==> src/rtl/delayed_branch_tracker_pkg.sv <==
// Shared branch definitions: delayed-branch condition codes, branch head bytes
// and the per-lane pipeline entry used by the delayed branch tracker.
package delayed_branch_tracker_pkg;

  typedef enum logic [2:0] {
    NV = 3'd0,
    AL = 3'd1,
    EQ = 3'd2,
    NE = 3'd3,
    LT = 3'd4,
    LE = 3'd5,
    GT = 3'd6,
    GE = 3'd7
  } cond_e;

  localparam logic [7:0] HEAD_B    = 8'b001_00_000;
  localparam logic [7:0] HEAD_HALT = 8'b001_00_111;
  localparam int         WORD_W    = 16;

  typedef struct packed {
    logic              valid;
    logic [WORD_W-1:0] word;
    cond_e             cond;
  } stage_t;

  // A never-taken branch is dropped at capture so it can never reach S3.
  function automatic stage_t make_stage(input logic              valid,
                                        input logic [WORD_W-1:0] word,
                                        input logic [2:0]        cond);
    stage_t s;
    s.valid = valid && (cond != NV);
    s.word  = word;
    s.cond  = cond_e'(cond);
    return s;
  endfunction

endpackage

==> src/rtl/delayed_branch_tracker_cond_eval.sv <==
// Combinational evaluation of one delayed branch condition against the
// N/V/Z flags that belong to the S3 bundle.
module cond_eval
  import delayed_branch_tracker_pkg::*;
(
  input  cond_e cond,
  input  logic  n,
  input  logic  v,
  input  logic  z,
  output logic  met
);

  logic less;

  assign less = n ^ v;

  always_comb begin
    met = 1'b0;
    case (cond)
      NV:      met = 1'b0;
      AL:      met = 1'b1;
      EQ:      met = z;
      NE:      met = ~z;
      LT:      met = less;
      LE:      met = z | less;
      GT:      met = ~z & ~less;
      GE:      met = ~less;
      default: met = 1'b0;
    endcase
  end

endmodule

==> src/rtl/delayed_branch_tracker.sv <==
// Tracks delayed branches from two issue lanes through S2/S3 and replays the
// oldest taken one into the branch unit, flushing the younger work behind it.
module delayed_branch_tracker
  import delayed_branch_tracker_pkg::*;
#(
  parameter int LANES = 2
)
(
  input  logic        clk,
  input  logic        rst,
  input  logic        advance,
  input  logic        halted,
  input  logic [15:0] p0_dly_in,
  input  logic [15:0] p1_dly_in,
  input  logic [2:0]  p0_cond_in,
  input  logic [2:0]  p1_cond_in,
  input  logic        p0_s1_valid,
  input  logic        p1_s1_valid,
  input  logic        N,
  input  logic        V,
  input  logic        Z,
  output logic        p0_do_delayed_B,
  output logic        p1_do_delayed_B,
  output logic [15:0] p0_IR_inject,
  output logic [15:0] p1_IR_inject,
  output logic        flush
);

  stage_t s1   [LANES];
  stage_t s2_q [LANES];
  stage_t s3_q [LANES];

  logic [LANES-1:0] met;
  logic             fire_p0;
  logic             fire_p1;
  logic             any_fire;
  logic             step;

  always_comb begin
    s1[0] = make_stage(p0_s1_valid, p0_dly_in, p0_cond_in);
    s1[1] = make_stage(p1_s1_valid, p1_dly_in, p1_cond_in);
  end

  for (genvar k = 0; k < LANES; k++) begin : g_lane
    cond_eval u_cond_eval (
      .cond (s3_q[k].cond),
      .n    (N),
      .v    (V),
      .z    (Z),
      .met  (met[k])
    );
  end

  // p0 is the older lane, so a taken p0 suppresses p1 even when p1 is taken too.
  always_comb begin
    fire_p0  = s3_q[0].valid && met[0];
    fire_p1  = s3_q[1].valid && met[1] && !fire_p0;
    any_fire = fire_p0 || fire_p1;
    step     = advance && !halted;
  end

  // A firing edge squashes everything younger and refuses the S1 bundle.
  always_ff @(posedge clk or negedge rst) begin
    if (!rst) begin
      for (int k = 0; k < LANES; k++) begin
        s2_q[k] <= '0;
        s3_q[k] <= '0;
      end
    end else if (step) begin
      if (any_fire) begin
        for (int k = 0; k < LANES; k++) begin
          s2_q[k].valid <= 1'b0;
          s3_q[k].valid <= 1'b0;
        end
      end else begin
        for (int k = 0; k < LANES; k++) begin
          s2_q[k] <= s1[k];
          s3_q[k] <= s2_q[k];
        end
      end
    end
  end

  // Outputs only change on advance edges, so a pulse lasts one advance period.
  always_ff @(posedge clk or negedge rst) begin
    if (!rst) begin
      p0_do_delayed_B <= 1'b0;
      p1_do_delayed_B <= 1'b0;
      flush           <= 1'b0;
      p0_IR_inject    <= '0;
      p1_IR_inject    <= '0;
    end else if (halted) begin
      p0_do_delayed_B <= 1'b0;
      p1_do_delayed_B <= 1'b0;
      flush           <= 1'b0;
      p0_IR_inject    <= '0;
      p1_IR_inject    <= '0;
    end else if (advance) begin
      p0_do_delayed_B <= fire_p0;
      p1_do_delayed_B <= fire_p1;
      flush           <= any_fire;
      p0_IR_inject    <= fire_p0 ? s3_q[0].word : '0;
      p1_IR_inject    <= fire_p1 ? s3_q[1].word : '0;
    end
  end

endmodule
==> config.mk <==
export PLATFORM = ihp-sg13g2
export DESIGN_NAME = delayed_branch_tracker
export DESIGN_NICKNAME = d
export VERILOG_FILES = /design/src/rtl/delayed_branch_tracker_pkg.sv /design/src/rtl/delayed_branch_tracker_cond_eval.sv /design/src/rtl/delayed_branch_tracker.sv
export SDC_FILE = /design/constraint.sdc
export NUM_CORES = 1
export LEC_CHECK = 0
export ABC_AREA = 1
export ABC_CLOCK_PERIOD_IN_PS = 2520
export BUFFER_PORTS_ARGS = -buffer_cell sg13g2_buf_2
export CAP_MARGIN = 30
export CORE_MARGIN = 20
export CORE_UTILIZATION = 61
export CTS_CLUSTER_SIZE = 7
export DETAILED_ROUTE_END_ITERATION = 8
export MAX_ROUTING_LAYER = Metal4
export PLACE_DENSITY = 0.94
export RECOVER_POWER = 50
export SYNTH_ARGS = -nofsm -noshare
export SYNTH_HDL_FRONTEND = slang
export SYNTH_SLANG_ARGS = --single-unit
==> constraint.sdc <==
create_clock -name clk -period 2.52 [get_ports clk]
set_input_delay 0.378 -clock clk [delete_from_list [all_inputs] [get_ports clk]]
set_output_delay 0.378 -clock clk [all_outputs]
set_load 0.05 [all_outputs]
==> ihp-sg13g2_excerpts/config.mk <==
# Excerpt of ihp-sg13g2/config.mk
# The design's config.mk overrides what is set with ?=.
export DONT_USE_CELLS += \
sg13g2_lgcp_1 \
sg13g2_sighold \
sg13g2_slgcp_1 \
sg13g2_dfrbp_2
export IO_PLACER_V ?= Metal2
export IO_PLACER_H ?= Metal3
export CORE_MARGIN ?= 17.5
export PLACE_DENSITY ?= 0.65
export MIN_ROUTING_LAYER    ?= Metal2
export MAX_ROUTING_LAYER    ?= Metal5
==> ihp-sg13g2_excerpts/tech.lef <==
# Excerpt of ihp-sg13g2/lef/sg13g2_tech.lef
LAYER Metal1
  TYPE ROUTING ;
  DIRECTION HORIZONTAL ;
  PITCH 0.42 ;
  WIDTH 0.16 ;
END Metal1
LAYER Metal2
  TYPE ROUTING ;
  DIRECTION VERTICAL ;
  PITCH 0.48 ;
  WIDTH 0.20 ;
END Metal2
LAYER Metal3
  TYPE ROUTING ;
  DIRECTION HORIZONTAL ;
  PITCH 0.42 ;
  WIDTH 0.20 ;
END Metal3
LAYER Metal4
  TYPE ROUTING ;
  DIRECTION VERTICAL ;
  PITCH 0.48 ;
  WIDTH 0.20 ;
END Metal4
LAYER Metal5
  TYPE ROUTING ;
  DIRECTION HORIZONTAL ;
  PITCH 0.42 ;
  WIDTH 0.20 ;
END Metal5
# Excerpt of ihp-sg13g2/lef/sg13g2_stdcell.lef
SITE CoreSite
  CLASS CORE ;
  SIZE 0.48 BY 3.78 ;
END CoreSite
==> ihp-sg13g2_excerpts/setRC.tcl <==
# Excerpt of ihp-sg13g2/setRC.tcl
# Resistance in kohm and capacitance in pF, per um of wire. Final timing uses extracted values instead.
set_layer_rc -layer Metal2 -resistance 2.53519E-03 -capacitance 1.69121E-04
set_layer_rc -layer Metal3 -resistance 1.54329E-03 -capacitance 1.82832E-04
set_layer_rc -layer Metal4 -resistance 6.31424E-04 -capacitance 1.66454E-04
set_layer_rc -layer Metal5 -resistance 6.84051E-04 -capacitance 8.57431E-05
set_wire_rc -signal -resistance 2.07259E-03 -capacitance 1.73072E-04
set_wire_rc -clock -resistance 2.48603E-03 -capacitance 1.44812E-04
==> ihp-sg13g2_excerpts/cells.lib <==
/* Parts of the Liberty data used for synthesis and timing (excerpt, values as in the source). It
   holds, for a selection of cell families, the type with the most instances after synthesis of run
   1. It also covers part of the worst setup path after layout of run 1. Delay tables are given for
   some arcs of that path. Everything else is left out. */
/* ihp-sg13g2/lib/sg13g2_stdcell_typ_1p20V_25C.lib */
library (sg13g2_stdcell_typ_1p20V_25C) {
  delay_model : table_lookup;
  capacitive_load_unit (1,pf);
  leakage_power_unit : "1pW";
  time_unit : "1ns";
  voltage_unit : "1V";
  input_threshold_pct_fall : 50;
  input_threshold_pct_rise : 50;
  nom_temperature : 25;
  nom_voltage : 1.2;
  output_threshold_pct_fall : 50;
  output_threshold_pct_rise : 50;
  slew_lower_threshold_pct_fall : 20;
  slew_lower_threshold_pct_rise : 20;
  slew_upper_threshold_pct_fall : 80;
  slew_upper_threshold_pct_rise : 80;
  operating_conditions (sg13g2_stdcell_typ_1p20V_25C) {
    process : 1;
    temperature : 25;
    voltage : 1.2;
  }
  lu_table_template (TIMING_DELAY_7x7ds1) {
    variable_1 : input_net_transition;
    variable_2 : total_output_net_capacitance;
  }
  cell (sg13g2_buf_1) {
    area : 7.2576;
    pin (X) {
      direction : "output";
      function : "A";
      max_capacitance : 0.3;
      timing () {
        related_pin : "A";
        timing_sense : positive_unate;
        timing_type : combinational;
        cell_rise (TIMING_DELAY_7x7ds1) {
          index_1 ("0.0186, 0.0966, 0.174, 0.3294, 0.6408, 1.263, 2.5074");
          index_2 ("0.001, 0.0234, 0.039, 0.0648, 0.108, 0.18, 0.3");
          values ( \
            "0.0497009, 0.115315, 0.158891, 0.230819, 0.350969, 0.551218, 0.884669", \
            "0.0829743, 0.149228, 0.192875, 0.26469, 0.385024, 0.585176, 0.91895", \
            "0.103788, 0.170779, 0.214343, 0.286279, 0.406452, 0.606907, 0.940268", \
            "0.132908, 0.202704, 0.246186, 0.317797, 0.437829, 0.63809, 0.971759", \
            "0.172056, 0.249008, 0.292117, 0.363637, 0.483223, 0.683356, 1.01661", \
            "0.224761, 0.315172, 0.358203, 0.429152, 0.5489, 0.747993, 1.08054", \
            "0.295565, 0.406667, 0.45348, 0.525325, 0.64542, 0.845755, 1.1786" \
          );
        }
      }
    }
    pin (A) {
      direction : "input";
      capacitance : 0.00226339;
    }
  }
  cell (sg13g2_dfrbpq_1) {
    area : 48.9888;
    cell_leakage_power : 510.516;
    pin (Q) {
      direction : "output";
      function : "IQ";
      max_capacitance : 0.3;
    }
    pin (CLK) {
      direction : "input";
      capacitance : 0.00276968;
    }
    pin (D) {
      direction : "input";
      capacitance : 0.00141962;
    }
    pin (RESET_B) {
      direction : "input";
      capacitance : 0.00508666;
    }
    ff (IQ,IQN) {
      clear : "RESET_B'";
      clocked_on : "CLK";
      next_state : "D";
    }
  }
  cell (sg13g2_inv_1) {
    area : 5.4432;
    cell_leakage_power : 63.0032;
    pin (Y) {
      direction : "output";
      function : "!(A)";
      max_capacitance : 0.3;
      timing () {
        related_pin : "A";
        timing_sense : negative_unate;
        timing_type : combinational;
        cell_rise (TIMING_DELAY_7x7ds1) {
          index_1 ("0.0186, 0.0966, 0.174, 0.3294, 0.6408, 1.263, 2.5074");
          index_2 ("0.001, 0.0234, 0.039, 0.0648, 0.108, 0.18, 0.3");
          values ( \
            "0.0205647, 0.0848969, 0.128137, 0.199515, 0.318905, 0.518173, 0.849492", \
            "0.0398334, 0.127379, 0.172342, 0.243951, 0.363448, 0.563548, 0.894211", \
            "0.0494593, 0.16103, 0.211237, 0.285953, 0.405855, 0.604919, 0.93662", \
            "0.06145, 0.213087, 0.276414, 0.363301, 0.491278, 0.693125, 1.02497", \
            "0.0755205, 0.288689, 0.374069, 0.487653, 0.64212, 0.86334, 1.20383", \
            "0.0904964, 0.386189, 0.508826, 0.663145, 0.869187, 1.1435, 1.52963", \
            "0.103076, 0.507299, 0.680755, 0.904929, 1.19043, 1.56201, 2.05537" \
          );
        }
      }
    }
    pin (A) {
      direction : "input";
      capacitance : 0.00286745;
    }
  }
  cell (sg13g2_nand2_1) {
    area : 7.2576;
    cell_leakage_power : 81.2456;
    pin (Y) {
      direction : "output";
      function : "!(A*B)";
      max_capacitance : 0.3;
      timing () {
        related_pin : "A";
        timing_sense : negative_unate;
        timing_type : combinational;
        cell_rise (TIMING_DELAY_7x7ds1) {
          index_1 ("0.0186, 0.0966, 0.174, 0.3294, 0.6408, 1.263, 2.5074");
          index_2 ("0.001, 0.0234, 0.039, 0.0648, 0.108, 0.18, 0.3");
          values ( \
            "0.022718, 0.0868603, 0.130096, 0.20142, 0.320847, 0.520133, 0.85146", \
            "0.0437056, 0.129513, 0.174291, 0.246105, 0.365471, 0.565524, 0.89649", \
            "0.0541793, 0.163308, 0.213434, 0.287968, 0.407899, 0.606988, 0.938816", \
            "0.0673349, 0.215685, 0.278617, 0.36541, 0.493274, 0.695091, 1.0268", \
            "0.0822709, 0.29173, 0.37664, 0.49014, 0.644312, 0.865312, 1.20561", \
            "0.0964593, 0.388683, 0.511224, 0.665425, 0.871485, 1.1448, 1.53076", \
            "0.10454, 0.507495, 0.681373, 0.905076, 1.19194, 1.56387, 2.05647" \
          );
        }
      }
    }
    pin (A) {
      direction : "input";
      capacitance : 0.00288593;
    }
    pin (B) {
      direction : "input";
      capacitance : 0.00297812;
    }
  }
}
* Word level (Yosys, flattened, before mapping)
Index checks and enable logic that the tools add are counted.
Widths: inputs -> output; s select.
** Cells by class
- Mux-type cells :: 18
- Reduce and logical (&&, ||, !) cells :: 15
- Bitwise gates (word level) :: 6
- Equality and inequality tests :: 14
** Operator list (number)
- $mux 16 :: 6
- $eq 3x3->1 const B :: 8
- $pmux 1 s8 :: 2
- $eq 3x2->1 const B :: 4
- $mux 1 :: 10
- $eq 3x1->1 const B :: 2
- $logic_and 1x1->1 :: 6
- $logic_not 3->1 :: 2
- $reduce_bool 3->1 :: 2
- $not 1->1 :: 3
- $logic_not 1->1 :: 2
- $reduce_and 2->1 :: 1
- $reduce_bool 2->1 :: 1
- $and 1x1->1 :: 1
- $logic_or 1x1->1 :: 1
- $or 1x1->1 :: 1
- $xor 1x1->1 :: 1
** Word-level totals
- Output and inout port bits :: 35
- Register bits after elaboration :: 115
- Word-level logic and storage cells :: 70
- Bits of input ports :: 47

* Depth between registers and ports, before layout
Gate-level depths: netlist of run 1.
- Depth after elaboration :: 10
- Mapped depth :: 14
- Depth with buffers taken out :: 10

* Modules after synthesis
A second synthesis of run 1 with hierarchy kept.
** Unflattened totals
- Cell total of the unflattened synthesis :: 538
- Area total of the unflattened synthesis :: 9104.7 um2
** Modules (own cells, without submodules)
- delayed_branch_tracker :: instances 1, cells each 502, seq. area each 5633.7 um2, area each 8796.2 um2
- cond_eval :: instances 2, cells each 18, seq. area each 0.0 um2, area each 154.2 um2

* Worst setup path before layout of run 1
No wires, ideal clock.
- Path kind :: input-to-reg
- Start :: input port Z
- End :: register s3_q[1] (netlist bit)
- Data arrival time :: 1.148 ns
- Data required time :: 2.401 ns
- Path slack :: 1.252 ns
- Setup time :: 0.119 ns
- Stages :: 14
- Path buffers :: 4
- Cells stage by stage :: nand2_1 inv_1 nor2_1 nand2_1 nand3_1 nand2_1 nand2_1 buf_8 nand3_1 buf_2 buf_8 buf_16 nand2_2 nand2_1
** Between the ends
- Word-level cells in the longest chain between the ends :: 9
- Elaborated cells on any way between the ends :: 12
- Classes of those cells :: 2 x mux; 4 x bitwise; 6 x reduce/logical
** Ends and longest elaborated chain
- start, declared :: line delayed_branch_tracker.sv:21 : input logic Z,
- $not 1->1 :: line delayed_branch_tracker_cond_eval.sv:23, delayed_branch_tracker_cond_eval.sv:26
- $and 1x1->1 :: line delayed_branch_tracker_cond_eval.sv:26 : GT: met = ~z & ~less;
- $pmux 1 s8 :: line delayed_branch_tracker_cond_eval.sv:19 : case (cond)
- $logic_and 1x1->1 :: line delayed_branch_tracker.sv:56 : fire_p0 = s3_q[0].valid && met[0];
- $logic_not 1->1 :: line delayed_branch_tracker.sv:57 : fire_p1 = s3_q[1].valid && met[1] && !fire_p0;
- $logic_and 1x1->1 :: line delayed_branch_tracker.sv:57
- $logic_or 1x1->1 (*) :: line delayed_branch_tracker.sv:58 : any_fire = fire_p0 || fire_p1;
- $not 1->1 (no line) (*)
- $reduce_and 2->1 (no line) (*)
- end signal, assigned by index :: line delayed_branch_tracker.sv:78 : s3_q[k] <= s2_q[k];
- end, declared :: line delayed_branch_tracker.sv:31 : stage_t s3_q [LANES];
Every way passes the cells marked *; elsewhere a longest branch is shown, timed or not.
A chain may end at the register's enable or synchronous reset.

* Final worst setup path of run 1
- Start :: register s3_q[1] (netlist bit)
- End :: register s3_q[14] (netlist bit)
** Between the ends
- Word-level cells in the longest chain between the ends :: 7
- Elaborated cells on any way between the ends :: 14
- Classes of those cells :: 7 x eq/ne; 1 x mux; 1 x bitwise; 5 x reduce/logical
** Ends and longest elaborated chain (line)
- $eq 3x3->1 (tied with other cells) :: delayed_branch_tracker_cond_eval.sv:19
- $pmux 1 s8 (*) :: delayed_branch_tracker_cond_eval.sv:19
- $logic_and 1x1->1 (*) (2 in series) :: delayed_branch_tracker.sv:57
- $logic_or 1x1->1 (*) :: delayed_branch_tracker.sv:58
- $not 1->1 (no line) (*)
- $reduce_and 2->1 (no line) (*)
Marks and branches as above.

* The excerpt's cells in the synthesized netlist of run 1
** Cells by type
- nand2_1 :: number 180, total area 1306.4 um2
- dfrbpq_1 :: number 115, total area 5633.7 um2
- inv_1 :: number 28, total area 152.4 um2
- buf_1 :: number 20, total area 145.2 um2
- types not in the excerpt (13) :: number 194, total area 2030.3 um2
- all cells :: number 537, total area 9268.0 um2

* Slew, load and delay along the final worst setup path of run 1
Loads are pin plus wire capacitance. Wire resistance can move a delay away from a plain table lookup.
** Start of the path
- Path kind :: reg-to-reg
- Launch clock arrival :: 0.4235 ns
** Arc by arc
- dfrbpq_1 :: pins CLK -> Q, edge in and out rise -> fall, wire delay to the input 0.0000 ns, slew at the input 0.0365 ns, fanout 4, output load 0.0241 pF, cell delay 0.2192 ns, output arrival 0.6426 ns
- inv_1 :: pins A -> Y, edge in and out fall -> rise, wire delay to the input 0.0004 ns, slew at the input 0.0799 ns, fanout 2, output load 0.0110 pF, cell delay 0.0723 ns, output arrival 0.7154 ns
- nor2_1 :: pins B -> Y, edge in and out rise -> fall, wire delay to the input 0.0001 ns, slew at the input 0.0613 ns, fanout 1, output load 0.0052 pF, cell delay 0.0458 ns, output arrival 0.7613 ns
- nor2_1 :: pins A -> Y, edge in and out fall -> rise, wire delay to the input 0.0001 ns, slew at the input 0.0336 ns, fanout 1, output load 0.0039 pF, cell delay 0.0636 ns, output arrival 0.8250 ns
- nand2_1 :: pins A -> Y, edge in and out rise -> fall, wire delay to the input 0.0000 ns, slew at the input 0.0504 ns, fanout 1, output load 0.0043 pF, cell delay 0.0545 ns, output arrival 0.8795 ns
- nand3_1 :: pins A -> Y, edge in and out fall -> rise, wire delay to the input 0.0000 ns, slew at the input 0.0453 ns, fanout 1, output load 0.0044 pF, cell delay 0.0442 ns, output arrival 0.9237 ns
- nand2_1 :: pins A -> Y, edge in and out rise -> fall, wire delay to the input 0.0000 ns, slew at the input 0.0458 ns, fanout 1, output load 0.0043 pF, cell delay 0.0528 ns, output arrival 0.9766 ns
- nand2_1 :: pins A -> Y, edge in and out fall -> rise, wire delay to the input 0.0000 ns, slew at the input 0.0420 ns, fanout 7, output load 0.0328 pF, cell delay 0.1257 ns, output arrival 1.1023 ns
- buf_1 :: pins A -> X, edge in and out rise -> rise, wire delay to the input 0.0004 ns, slew at the input 0.1426 ns, fanout 4, output load 0.0188 pF, cell delay 0.1483 ns, output arrival 1.2510 ns
- nand3_1 :: pins A -> Y, edge in and out rise -> fall, wire delay to the input 0.0001 ns, slew at the input 0.0856 ns, fanout 7, output load 0.0378 pF, cell delay 0.2976 ns, output arrival 1.5487 ns
- buf_1 :: pins A -> X, edge in and out fall -> fall, wire delay to the input 0.0001 ns, slew at the input 0.3252 ns, fanout 7, output load 0.0359 pF, cell delay 0.2212 ns, output arrival 1.7700 ns
- buf_1 :: pins A -> X, edge in and out fall -> fall, wire delay to the input 0.0010 ns, slew at the input 0.1189 ns, fanout 8, output load 0.0540 pF, cell delay 0.2162 ns, output arrival 1.9871 ns
- nand2_2 :: pins A -> Y, edge in and out fall -> rise, wire delay to the input 0.0007 ns, slew at the input 0.1715 ns, fanout 1, output load 0.0136 pF, cell delay 0.0790 ns, output arrival 2.0668 ns
- nand2_1 :: pins A -> Y, edge in and out rise -> fall, wire delay to the input 0.0003 ns, slew at the input 0.0622 ns, fanout 1, output load 0.0084 pF, cell delay 0.0772 ns, output arrival 2.1444 ns
** At the end point
- Data arrival time :: 2.1445 ns
- Data required time :: 2.8206 ns
- Path slack :: 0.6761 ns

==> qor.csv, run 1 <==
metric,value,unit
DR WL Metal4,1630,um
CORE AREA,14400,um^2
Initial Util,0.644,
final setup fails,0,
synthesized area,9270,um^2
I/O Buffers,81,
DR iter-0 viols,313,
cell taking the most area after synthesis,dfrbpq_1,
Synth cell types,17,
unrepaired setup endpoints after global routing,no,
max-fanout violation count,1,
synth top area cells,"dfrbpq_1, nand2_1, nand3_1",
count of final hold-check violations,0,
Area Growth Syn to Fin,17.9,%
CP Max Fanout,8,
synth warn,1,
status,"complete, but fails checks",
"Seq/Total Area, Yosys",0.608,
"critical path, cell by cell",inv_1 > nor2_1 > nor2_1 > nand2_1 > nand3_1 > nand2_1 > nand2_1 > buf_1 > nand3_1 > buf_1 > buf_1 > nand2_2 > nand2_1,
crit path DAT,2140,ps
CTS Hold Bufs,0,
die area,26700,um^2
Critical Path Start Type,register,
Placed Instance Area,10000,um^2
Multi-input gate area,3020,um^2
final slew viol count,0,
mean post-synth cell area,17.3,um^2
hold_ws,129,ps
CP Class,reg -> reg,
vias in the first global route,4474,
PD cells,544,nW/um^2
routability cong.,0.645,
"leading cell type in the layout, fill and taps excluded",nand2_1,
Final min period,1840,ps
syn nets,584,
Die Span Y,163,um
actual slew at the worst max-slew pin,351,ps
GRT Overall Usage,0.144,
first-pass GRT wire length,31200,um
worst setup margin,676,ps
H-Tree Depth,5,
max frequency,542,MHz
Sequential cell area,5630,um^2
Clock Latency Late Sink,430,ps
post-route setup TNS,0,ps
Std-Cell Rows,31,
failing checks,fanout limit,
number of CTS-inserted buffers,49,
Antenna diodes,0,
leakage power,305,nW
Post-CTS Repair Setup Buffers,0,
most frequent CP cell,nand2_1,
Max-Cap Viols,0,
via count,4557,
Place WS,531,ps
WL final,20000,um
initial antenna violation count,0,
CP max-delay cell,nand3_1,
"commonest cells after routing, fill and taps aside","nand2_1, dfrbpq_1, nand3_1",
clk_skew,10.6,ps
Mapped Cells,537,
fraction of layout cells with a size suffix above 1,0.217,
DRC Markers,0,
worst hold path class,in -> reg,
#FFs+latches synth,115,
root buffer selected by CTS,buf_4,
gr ovfl total,0,
CTS max path bufs,3,
largest net degree at the start of global routing,17,
Final ANT Viol Nets,0,
"Non-Filler Cell Area, Final",10900,um^2
peak supply drop,20300,uV
CTS tree,built,
# IOs,82,
endpoint type of the worst setup path,register,
Sink Count,115,
Detail Placement HPWL,12900,um
Worst Path Required,2820,ps
Metal2 wire length,11000,um
First-pass DRT Iterations,5,
routed wire length on Metal3,7320,um
Tap Cells,0,
fin nets,750,
CTS resizes,0,
crit-path max cell delay,300,ps
clock slew at reported path FFs,40,ps
fin crit share,0.732,
vias per inst,6.38,
average wire per standard cell,28.0,um
Fillers,540,
post-synth top area share,0.608,
Die X,163,um
Max-Slew Margin vs Limit,0.860,
[cell type report]
| cell class | count | share of cell area |
|---|---|---|
| flip-flops and latches | 115 | 0.516 |
| multi-input cells | 360 | 0.276 |
| repair buffers | 149 | 0.110 |
| clock buffers | 49 | 0.0784 |
| inverters | 28 | 0.0139 |
| clock inverters | 13 | 0.00648 |
[final timing paths]
path                               start                to  slack, ps  cells past startpoint
setup / recovery                 s3_q[1]          s3_q[14]        680                     13
hold / removal             p0_dly_in[10]          s2_q[33]        130                      3
setup reg to reg                 s3_q[1]          s3_q[14]        680                     13
hold reg to reg                 s2_q[20]          s2_q[20]        290                      2
max in group asynchronous            rst  p0_IR_inject[12]       1520                      4
min in group asynchronous            rst   p0_IR_inject[1]        510                      2
[through the flow]
step	power [mW]	util	std cells
after detailed placement	4.34	0.697	652
after floorplan	4.09	-	537
final	5.95	0.759	714
after CTS	5.93	0.761	714
after global routing	6.17	0.759	714
after global placement	4.26	0.697	652
[per-layer routing]
layer	share of wire	global-route usage	vias up
Metal2	0.55	0.288	2120
Metal1	-	-	2167
Metal5	0	-	-
Metal4	0.082	0.0138	0
Metal3	0.37	0.133	270
[synthesized netlist by cell type]
| cell type | number |
|---|---|
| nand2_1 | 180 |
| dfrbpq_1 | 115 |
| nand3_1 | 103 |
| nand2_2 | 42 |
| inv_1 | 28 |
| buf_1 | 20 |
| o21ai_1 | 20 |
| buf_2 | 7 |
| nor2_1 | 5 |
| buf_16 | 4 |
| buf_8 | 3 |
| a21oi_1 | 2 |
| nand3b_1 | 2 |
| nor2b_1 | 2 |
| nor3_1 | 2 |
| nor2_2 | 1 |
| xnor2_1 | 1 |
[registers in the layout, summed over array words and instances (netlist names)]
signal,cells
flush,1
p0_IR_inject,16
p0_do_delayed_B,1
p1_IR_inject,16
p1_do_delayed_B,1
s2_q,40
s3_q,40
[report_power, final]
| part | total (mW) | switching (mW) | internal, mW |
|---|---|---|---|
| registers | 3.54 | 0.269 | 3.27 |
| clock network | 1.55 | 0.589 | 0.957 |
| logic | 0.868 | 0.560 | 0.308 |
[critical path: cells and delay by family, from the launching register on]
| family | cells | cell delay [ps] |
|---|---|---|
| AND/OR/NAND/NOR | 9 | 840 |
| flip-flops | 1 | 220 |
| buffers and inverters | 4 | 660 |
[cells by family (layout without fill, tap and decap cells)]
group / after synthesis / after routing / synth area share
AO/OA/AOI/OAI: 22 / 22 / 0.0215
XOR/XNOR: 1 / 1 / 0.00157
buffers and inverters: 62 / 239 / 0.0662
flip-flops: 115 / 115 / 0.608
AND/OR/NAND/NOR: 337 / 337 / 0.303
Note: power is estimated with default switching activity, not from simulation.
==> run 2, diff against run 1 <==
Settings changed: ABC_AREA 1 to 0, ABC_CLOCK_PERIOD_IN_PS 2520 to 1700, CORE_UTILIZATION 61 to 56, PLACE_DENSITY 0.94 to 0.88.
Clock period 2.52 ns to 1.7 ns, I/O delays scaled along.
==> run 2 against run 1 <==
The flow still finishes with violations (fanout limit). Sequential power grew 53%. Via count is 34% lower. Synthesized cell count fell by 34%. Critical path depth down 5. Largest cell class unchanged.
==> qor.csv, run 2 <==
metric,value,unit
Initial Util,0.577,
GRT Overall Usage,0.0971,
final slew viol count,0,
clock slew at reported path FFs,30,ps
"Seq/Total Area, Yosys",0.649,
PD cells,862,nW/um^2
Antenna diodes,0,
Main synth FF type,dfrbpq_1,
Final min period,1520,ps
Critical Path Start Type,register,
worst hold path class,in -> reg,
final setup fails,0,
Die X,165,um
first-pass GRT wire length,21300,um
Final ANT Viol Nets,0,
gr ovfl total,0,
synth top area cells,"dfrbpq_1, mux2_1, buf_16",
Std-Cell Rows,32,
max frequency,657,MHz
worst setup margin,177,ps
# IOs,82,
synth warn,1,
synthesized area,8680,um^2
Mapped Cells,355,
max-fanout violation count,1,
vias in the first global route,3235,
Psw,1.70,mW
top-count cell post-synth,dfrbpq_1,
Sink Count,115,
largest net degree at the start of global routing,17,
unrepaired setup endpoints after global routing,no,
I/O Buffers,81,
CTS max path bufs,3,
Max-Slew Margin vs Limit,0.841,
post-synth top area share,0.649,
syn nets,402,
Worst Path Required,2000,ps
Die Span Y,165,um
Detail Placement HPWL,10200,um
die area,27100,um^2
root buffer selected by CTS,buf_4,
DRC Markers,0,
via count,3010,
fin crit share,0.896,
H-Tree Depth,5,
mean post-synth cell area,24.5,um^2
vias per inst,5.61,
Internal Power,7.23,mW
First-pass DRT Iterations,4,
leakage power,370,nW
failing checks,fanout limit,
Commonest cells post-synth,"dfrbpq_1, mux2_1, nand2_1",
routability cong.,0.623,
endpoint type of the worst setup path,register,
number of CTS-inserted buffers,49,
CP Max Fanout,8,
"leading cell type in the layout, fill and taps excluded",dfrbpq_1,
Clock Latency Late Sink,420,ps
Max-Cap Viols,0,
fin nets,573,
Clk network pwr share,0.248,
cell taking the most area after synthesis,dfrbpq_1,
"Non-Filler Cell Area, Final",10400,um^2
count of final hold-check violations,0,
crit path DAT,1820,ps
WL final,13700,um
Place WS,-231,ps
actual slew at the worst max-slew pin,398,ps
DR iter-0 viols,118,
combinational power share,0.148,
average wire per standard cell,25.5,um
#FFs+latches synth,115,
Tap Cells,0,
"commonest cells after routing, fill and taps aside","dfrbpq_1, mux2_1, buf_2",
total power,8.94,mW
fraction of layout cells with a size suffix above 1,0.240,
peak supply drop,12900,uV
biggest regs,"s2_q (40), s3_q (40)",
initial antenna violation count,0,
Area Growth Syn to Fin,19.3,%
CTS tree,built,
Synth cell types,26,
part of the power in registers,0.604,
clk_skew,6.60,ps
Placed Instance Area,9380,um^2
status,"complete, but fails checks",
Net Sw Frac,0.191,
CORE AREA,15000,um^2
CP Class,reg -> reg,
==> run 2: cell count changes after synthesis, sizes merged, moves of 6 or more <==
cell   previous run  this run
nor2b             2         8
mux2              0        77
nand2           222        40
o21ai            20        34
buf              34        16
and2              0         6
nand3           103         2
==> run 2: power by group through the flow <==
stage | logic (mW) | registers [mW] | clock network [mW]
2_1_floorplan | 1.08 | 5.42 | 0
3_3_place_gp | 1.27 | 5.41 | 0
3_5_place_dp | 1.32 | 5.45 | 0
4_1_cts | 1.34 | 5.41 | 2.24
5_1_grt | 1.45 | 5.48 | 2.38
6_report | 1.33 | 5.40 | 2.21
==> run 2: area by class of cell <==
cell class              count  area, um^2
clock buffers              49         856
clock inverters            13        70.8
fillers                   658        4680
inverters                  32         174
multi-input cells         192        2430
flip-flops and latches    115        5630
repair buffers            136        1190
==> run 2: through the flow <==
| stage | instances | hold WS, ps | TNS, ps | util |
|---|---|---|---|---|
| global placement | 468 | 270 | 0 | 0.623 |
| global route | 537 | 1.76 | 0 | 0.689 |
| finish | 537 | 27.3 | 0 | 0.689 |
| detailed placement | 469 | 276 | -2030 | 0.624 |
| CTS | 532 | 9.22 | 0 | 0.686 |
| floorplan | 355 | 277 | 0 | - |
==> run 2: cells by family (layout without fill, tap and decap cells) <==
logic type,count (synthesis),after routing,share of synthesized area
DFF,115,115,0.649
muxes,77,77,0.161
and+or+nand+nor,73,73,0.0719
buffers and inverters,48,230,0.0708
AOI/OAI and AO/OA,41,41,0.0460
xor gates and xnor gates,1,1,0.00167
==> run 2: path summary, 6_finish.rpt <==
kind | slack (ps) | start | end | cells after the start
worst max register to register | 180 | s3_q[19] | s2_q[1] | 8
worst min register to register | 280 | p0_IR_inject[5] | p0_IR_inject[5] | 2
max in group asynchronous | 1070 | rst | s3_q[2] | 3
worst max-delay path | 180 | s3_q[19] | s2_q[1] | 8
min in group asynchronous | 270 | rst | s2_q[16] | 2
worst min-delay path | 30 | p0_dly_in[4] | s2_q[27] | 2
==> run 2: repair_timing <==
action / CTS / global route
pin swaps: 1 / 0
setup buffers: 1 / 0
hold buffers: 0 / 5
setup endpoints to repair: 8 / 8
hold endpoints to repair: 0 / 5
resized for setup: 0 / 1
==> run 2: critical path: stages (launching register included) <==
cell      delay [ps]
dfrbpq_1         230
nor2b_1          100
a22oi_1          110
nand4_1          180
nor4_2           170
buf_1            140
buf_1            120
buf_2            160
mux2_1           190
==> run 2: metal layers <==
| layer | track usage | vias up | wire (um) |
|---|---|---|---|
| Metal1 | - | 1644 | - |
| Metal2 | 0.192 | 1337 | 8110 |
| Metal3 | 0.0988 | 29 | 5450 |
| Metal4 | 0 | 0 | 147 |
| Metal5 | - | - | 0 |
==> run 3, diff against run 2 <==
Settings changed: MAX_ROUTING_LAYER Metal4 to unset.
==> run 3 against run 2 <==
The run still ends with fanout limit unresolved. Sequential cell count is the same. Largest power group unchanged. Clock skew hardly changed. Non-clock buffer count down 1. Critical endpoint unchanged. Final area fell by 0.16%. Sequential share of layout area increased by 0.086 points. Clock power hardly changed.
==> qor.csv, run 3 (synthesis results as in run 2) <==
metric,value,unit
status,"complete, but fails checks",
failing checks,fanout limit,
Net Sw Frac,0.191,
Internal Power,7.23,mW
number of CTS-inserted buffers,49,
gr ovfl total,0,
DRC Markers,0,
First-pass DRT Iterations,4,
CORE AREA,15000,um^2
hold depth,2,
most frequent CP cell,buf_1,
Initial Util,0.577,
Area Growth Syn to Fin,19.1,%
H-Tree Depth,5,
most used routing layer,Metal2,
"Non-Filler Cell Area, Final",10300,um^2
Die Span Y,165,um
Clk network pwr share,0.247,
total power,8.93,mW
CTS max path bufs,3,
crit path DAT,1820,ps
Worst Path Required,2000,ps
Sink Count,115,
part of the power in registers,0.604,
Max-Slew Margin vs Limit,0.845,
Critical Path Stages,8,
"commonest cells after routing, fill and taps aside","dfrbpq_1, mux2_1, buf_2",
PD cells,864,nW/um^2
Worst Setup SP,s3_q[19],
Final Core Density,0.688,
min-delay src,p0_dly_in[5],
Detail Placement HPWL,10200,um
largest net degree at the start of global routing,17,
WL final,13700,um
count of final hold-check violations,0,
vias in the first global route,3207,
Metal3 Use GR,0.0990,
WP buf/inv,3,
final slew viol count,0,
via count,2985,
# IOs,82,
CP Max Fanout,8,
max-fanout violation count,1,
Clock Latency Late Sink,420,ps
fin nets,572,
final setup fails,0,
Antenna diodes,0,
Tap Cells,0,
initial antenna violation count,0,
Placed Instance Area,9380,um^2
Critical Path Start Type,register,
crit-path max cell delay,230,ps
Reg2Reg Depth,8,
cell family with most CP delay,simple AND/OR/NAND/NOR gates,
Die X,165,um
Final ANT Viol Nets,0,
hold_ws,27.2,ps
I/O Buffers,81,
Metal2 usage,0.191,
Max-Cap Viols,0,
DR iter-0 viols,152,
GRT Overall Usage,0.0699,
unrepaired setup endpoints after global routing,no,
Std-Cell Rows,32,
"critical path, cell by cell",nor2b_1 > a22oi_1 > nand4_1 > nor4_2 > buf_1 > buf_1 > buf_2 > mux2_1,
routability cong.,0.503,
worst hold path class,in -> reg,
CP Class,reg -> reg,
actual slew at the worst max-slew pin,389,ps
root buffer selected by CTS,buf_4,
Metal4 Usage GRT,0,
"leading cell type in the layout, fill and taps excluded",dfrbpq_1,
fraction of layout cells with a size suffix above 1,0.241,
clk_skew,6.88,ps
Fillers,660,
Final min period,1520,ps
vias per inst,5.57,
max frequency,659,MHz
clock slew at reported path FFs,40,ps
die area,27100,um^2
Psw,1.70,mW
leakage power,371,nW
biggest regs,"s2_q (40), s3_q (40)",
average wire per standard cell,25.5,um
endpoint type of the worst setup path,register,
first-pass GRT wire length,21200,um
CP max-delay cell,dfrbpq_1,
CTS tree,built,
peak supply drop,12800,uV
fin crit share,0.893,
worst r2r src,s3_q[19],
combinational power share,0.148,
==> run 3: changes by cell type in the layout (fill, tap and decap cells not counted) <==
cell,delta
dlygate4sd3_1,-1
==> run 3: cell type report <==
type / count / area, um^2 / area share
Clock buffer: 49 / 856 / 0.0828
Sequential cell: 115 / 5630 / 0.545
Multi-Input combinational cell: 192 / 2430 / 0.235
Clock inverter: 13 / 70.8 / 0.00684
Timing Repair Buffer: 135 / 1180 / 0.114
Inverter: 32 / 174 / 0.0168
==> run 3: path summary, 6_finish.rpt <==
check | endpoint | slack (ps)
max in group asynchronous | s3_q[2] | 1060
worst min-delay path | s2_q[28] | 30
worst min register to register | p1_IR_inject[12] | 280
worst max-delay path | s2_q[1] | 180
worst max register to register | s2_q[1] | 180
min in group asynchronous | s2_q[16] | 270
==> run 3: routing by layer <==
layer / wire [um] / share of wire / vias to the layer above
Metal1: - / - / 1640
Metal2: 8100 / 0.59 / 1319
Metal3: 5410 / 0.40 / 26
Metal4: 177 / 0.013 / 0
Metal5: 0 / 0 / -
==> run 3: metrics by stage <==
step | setup slack (ps) | TNS [ps] | std cells
floorplan | 325 | 0 | 355
global placement | 66.1 | 0 | 468
detailed placement | -231 | -2030 | 469
CTS | 69.6 | 0 | 532
global route | 70.0 | 0 | 536
finish | 182 | 0 | 536
==> run 3: worst register-to-register path: stages, from the launching register on <==
cell      delay, ps
dfrbpq_1        230
nor2b_1         100
a22oi_1         110
nand4_1         180
nor4_2          170
buf_1           140
buf_1           120
buf_2           160
mux2_1          190
==> run 3: power by group through the flow <==
stage	combinational (mW)	clock (mW)	sequential (mW)
final	1.33	2.21	5.40
after global routing	1.44	2.37	5.48
after CTS	1.34	2.24	5.41
after detailed placement	1.32	0	5.45
after global placement	1.27	0	5.41
after floorplan	1.08	0	5.42
==> run 3: timing repair <==
| item | CTS | global route |
|---|---|---|
| setup endpoints to repair | 8 | 8 |
| hold endpoints to repair | 0 | 4 |
| hold buffers | 0 | 4 |
| cloned | 0 | 0 |
| pin swaps | 1 | 0 |
| resized for setup | 0 | 1 |
| setup buffers | 1 | 0 |
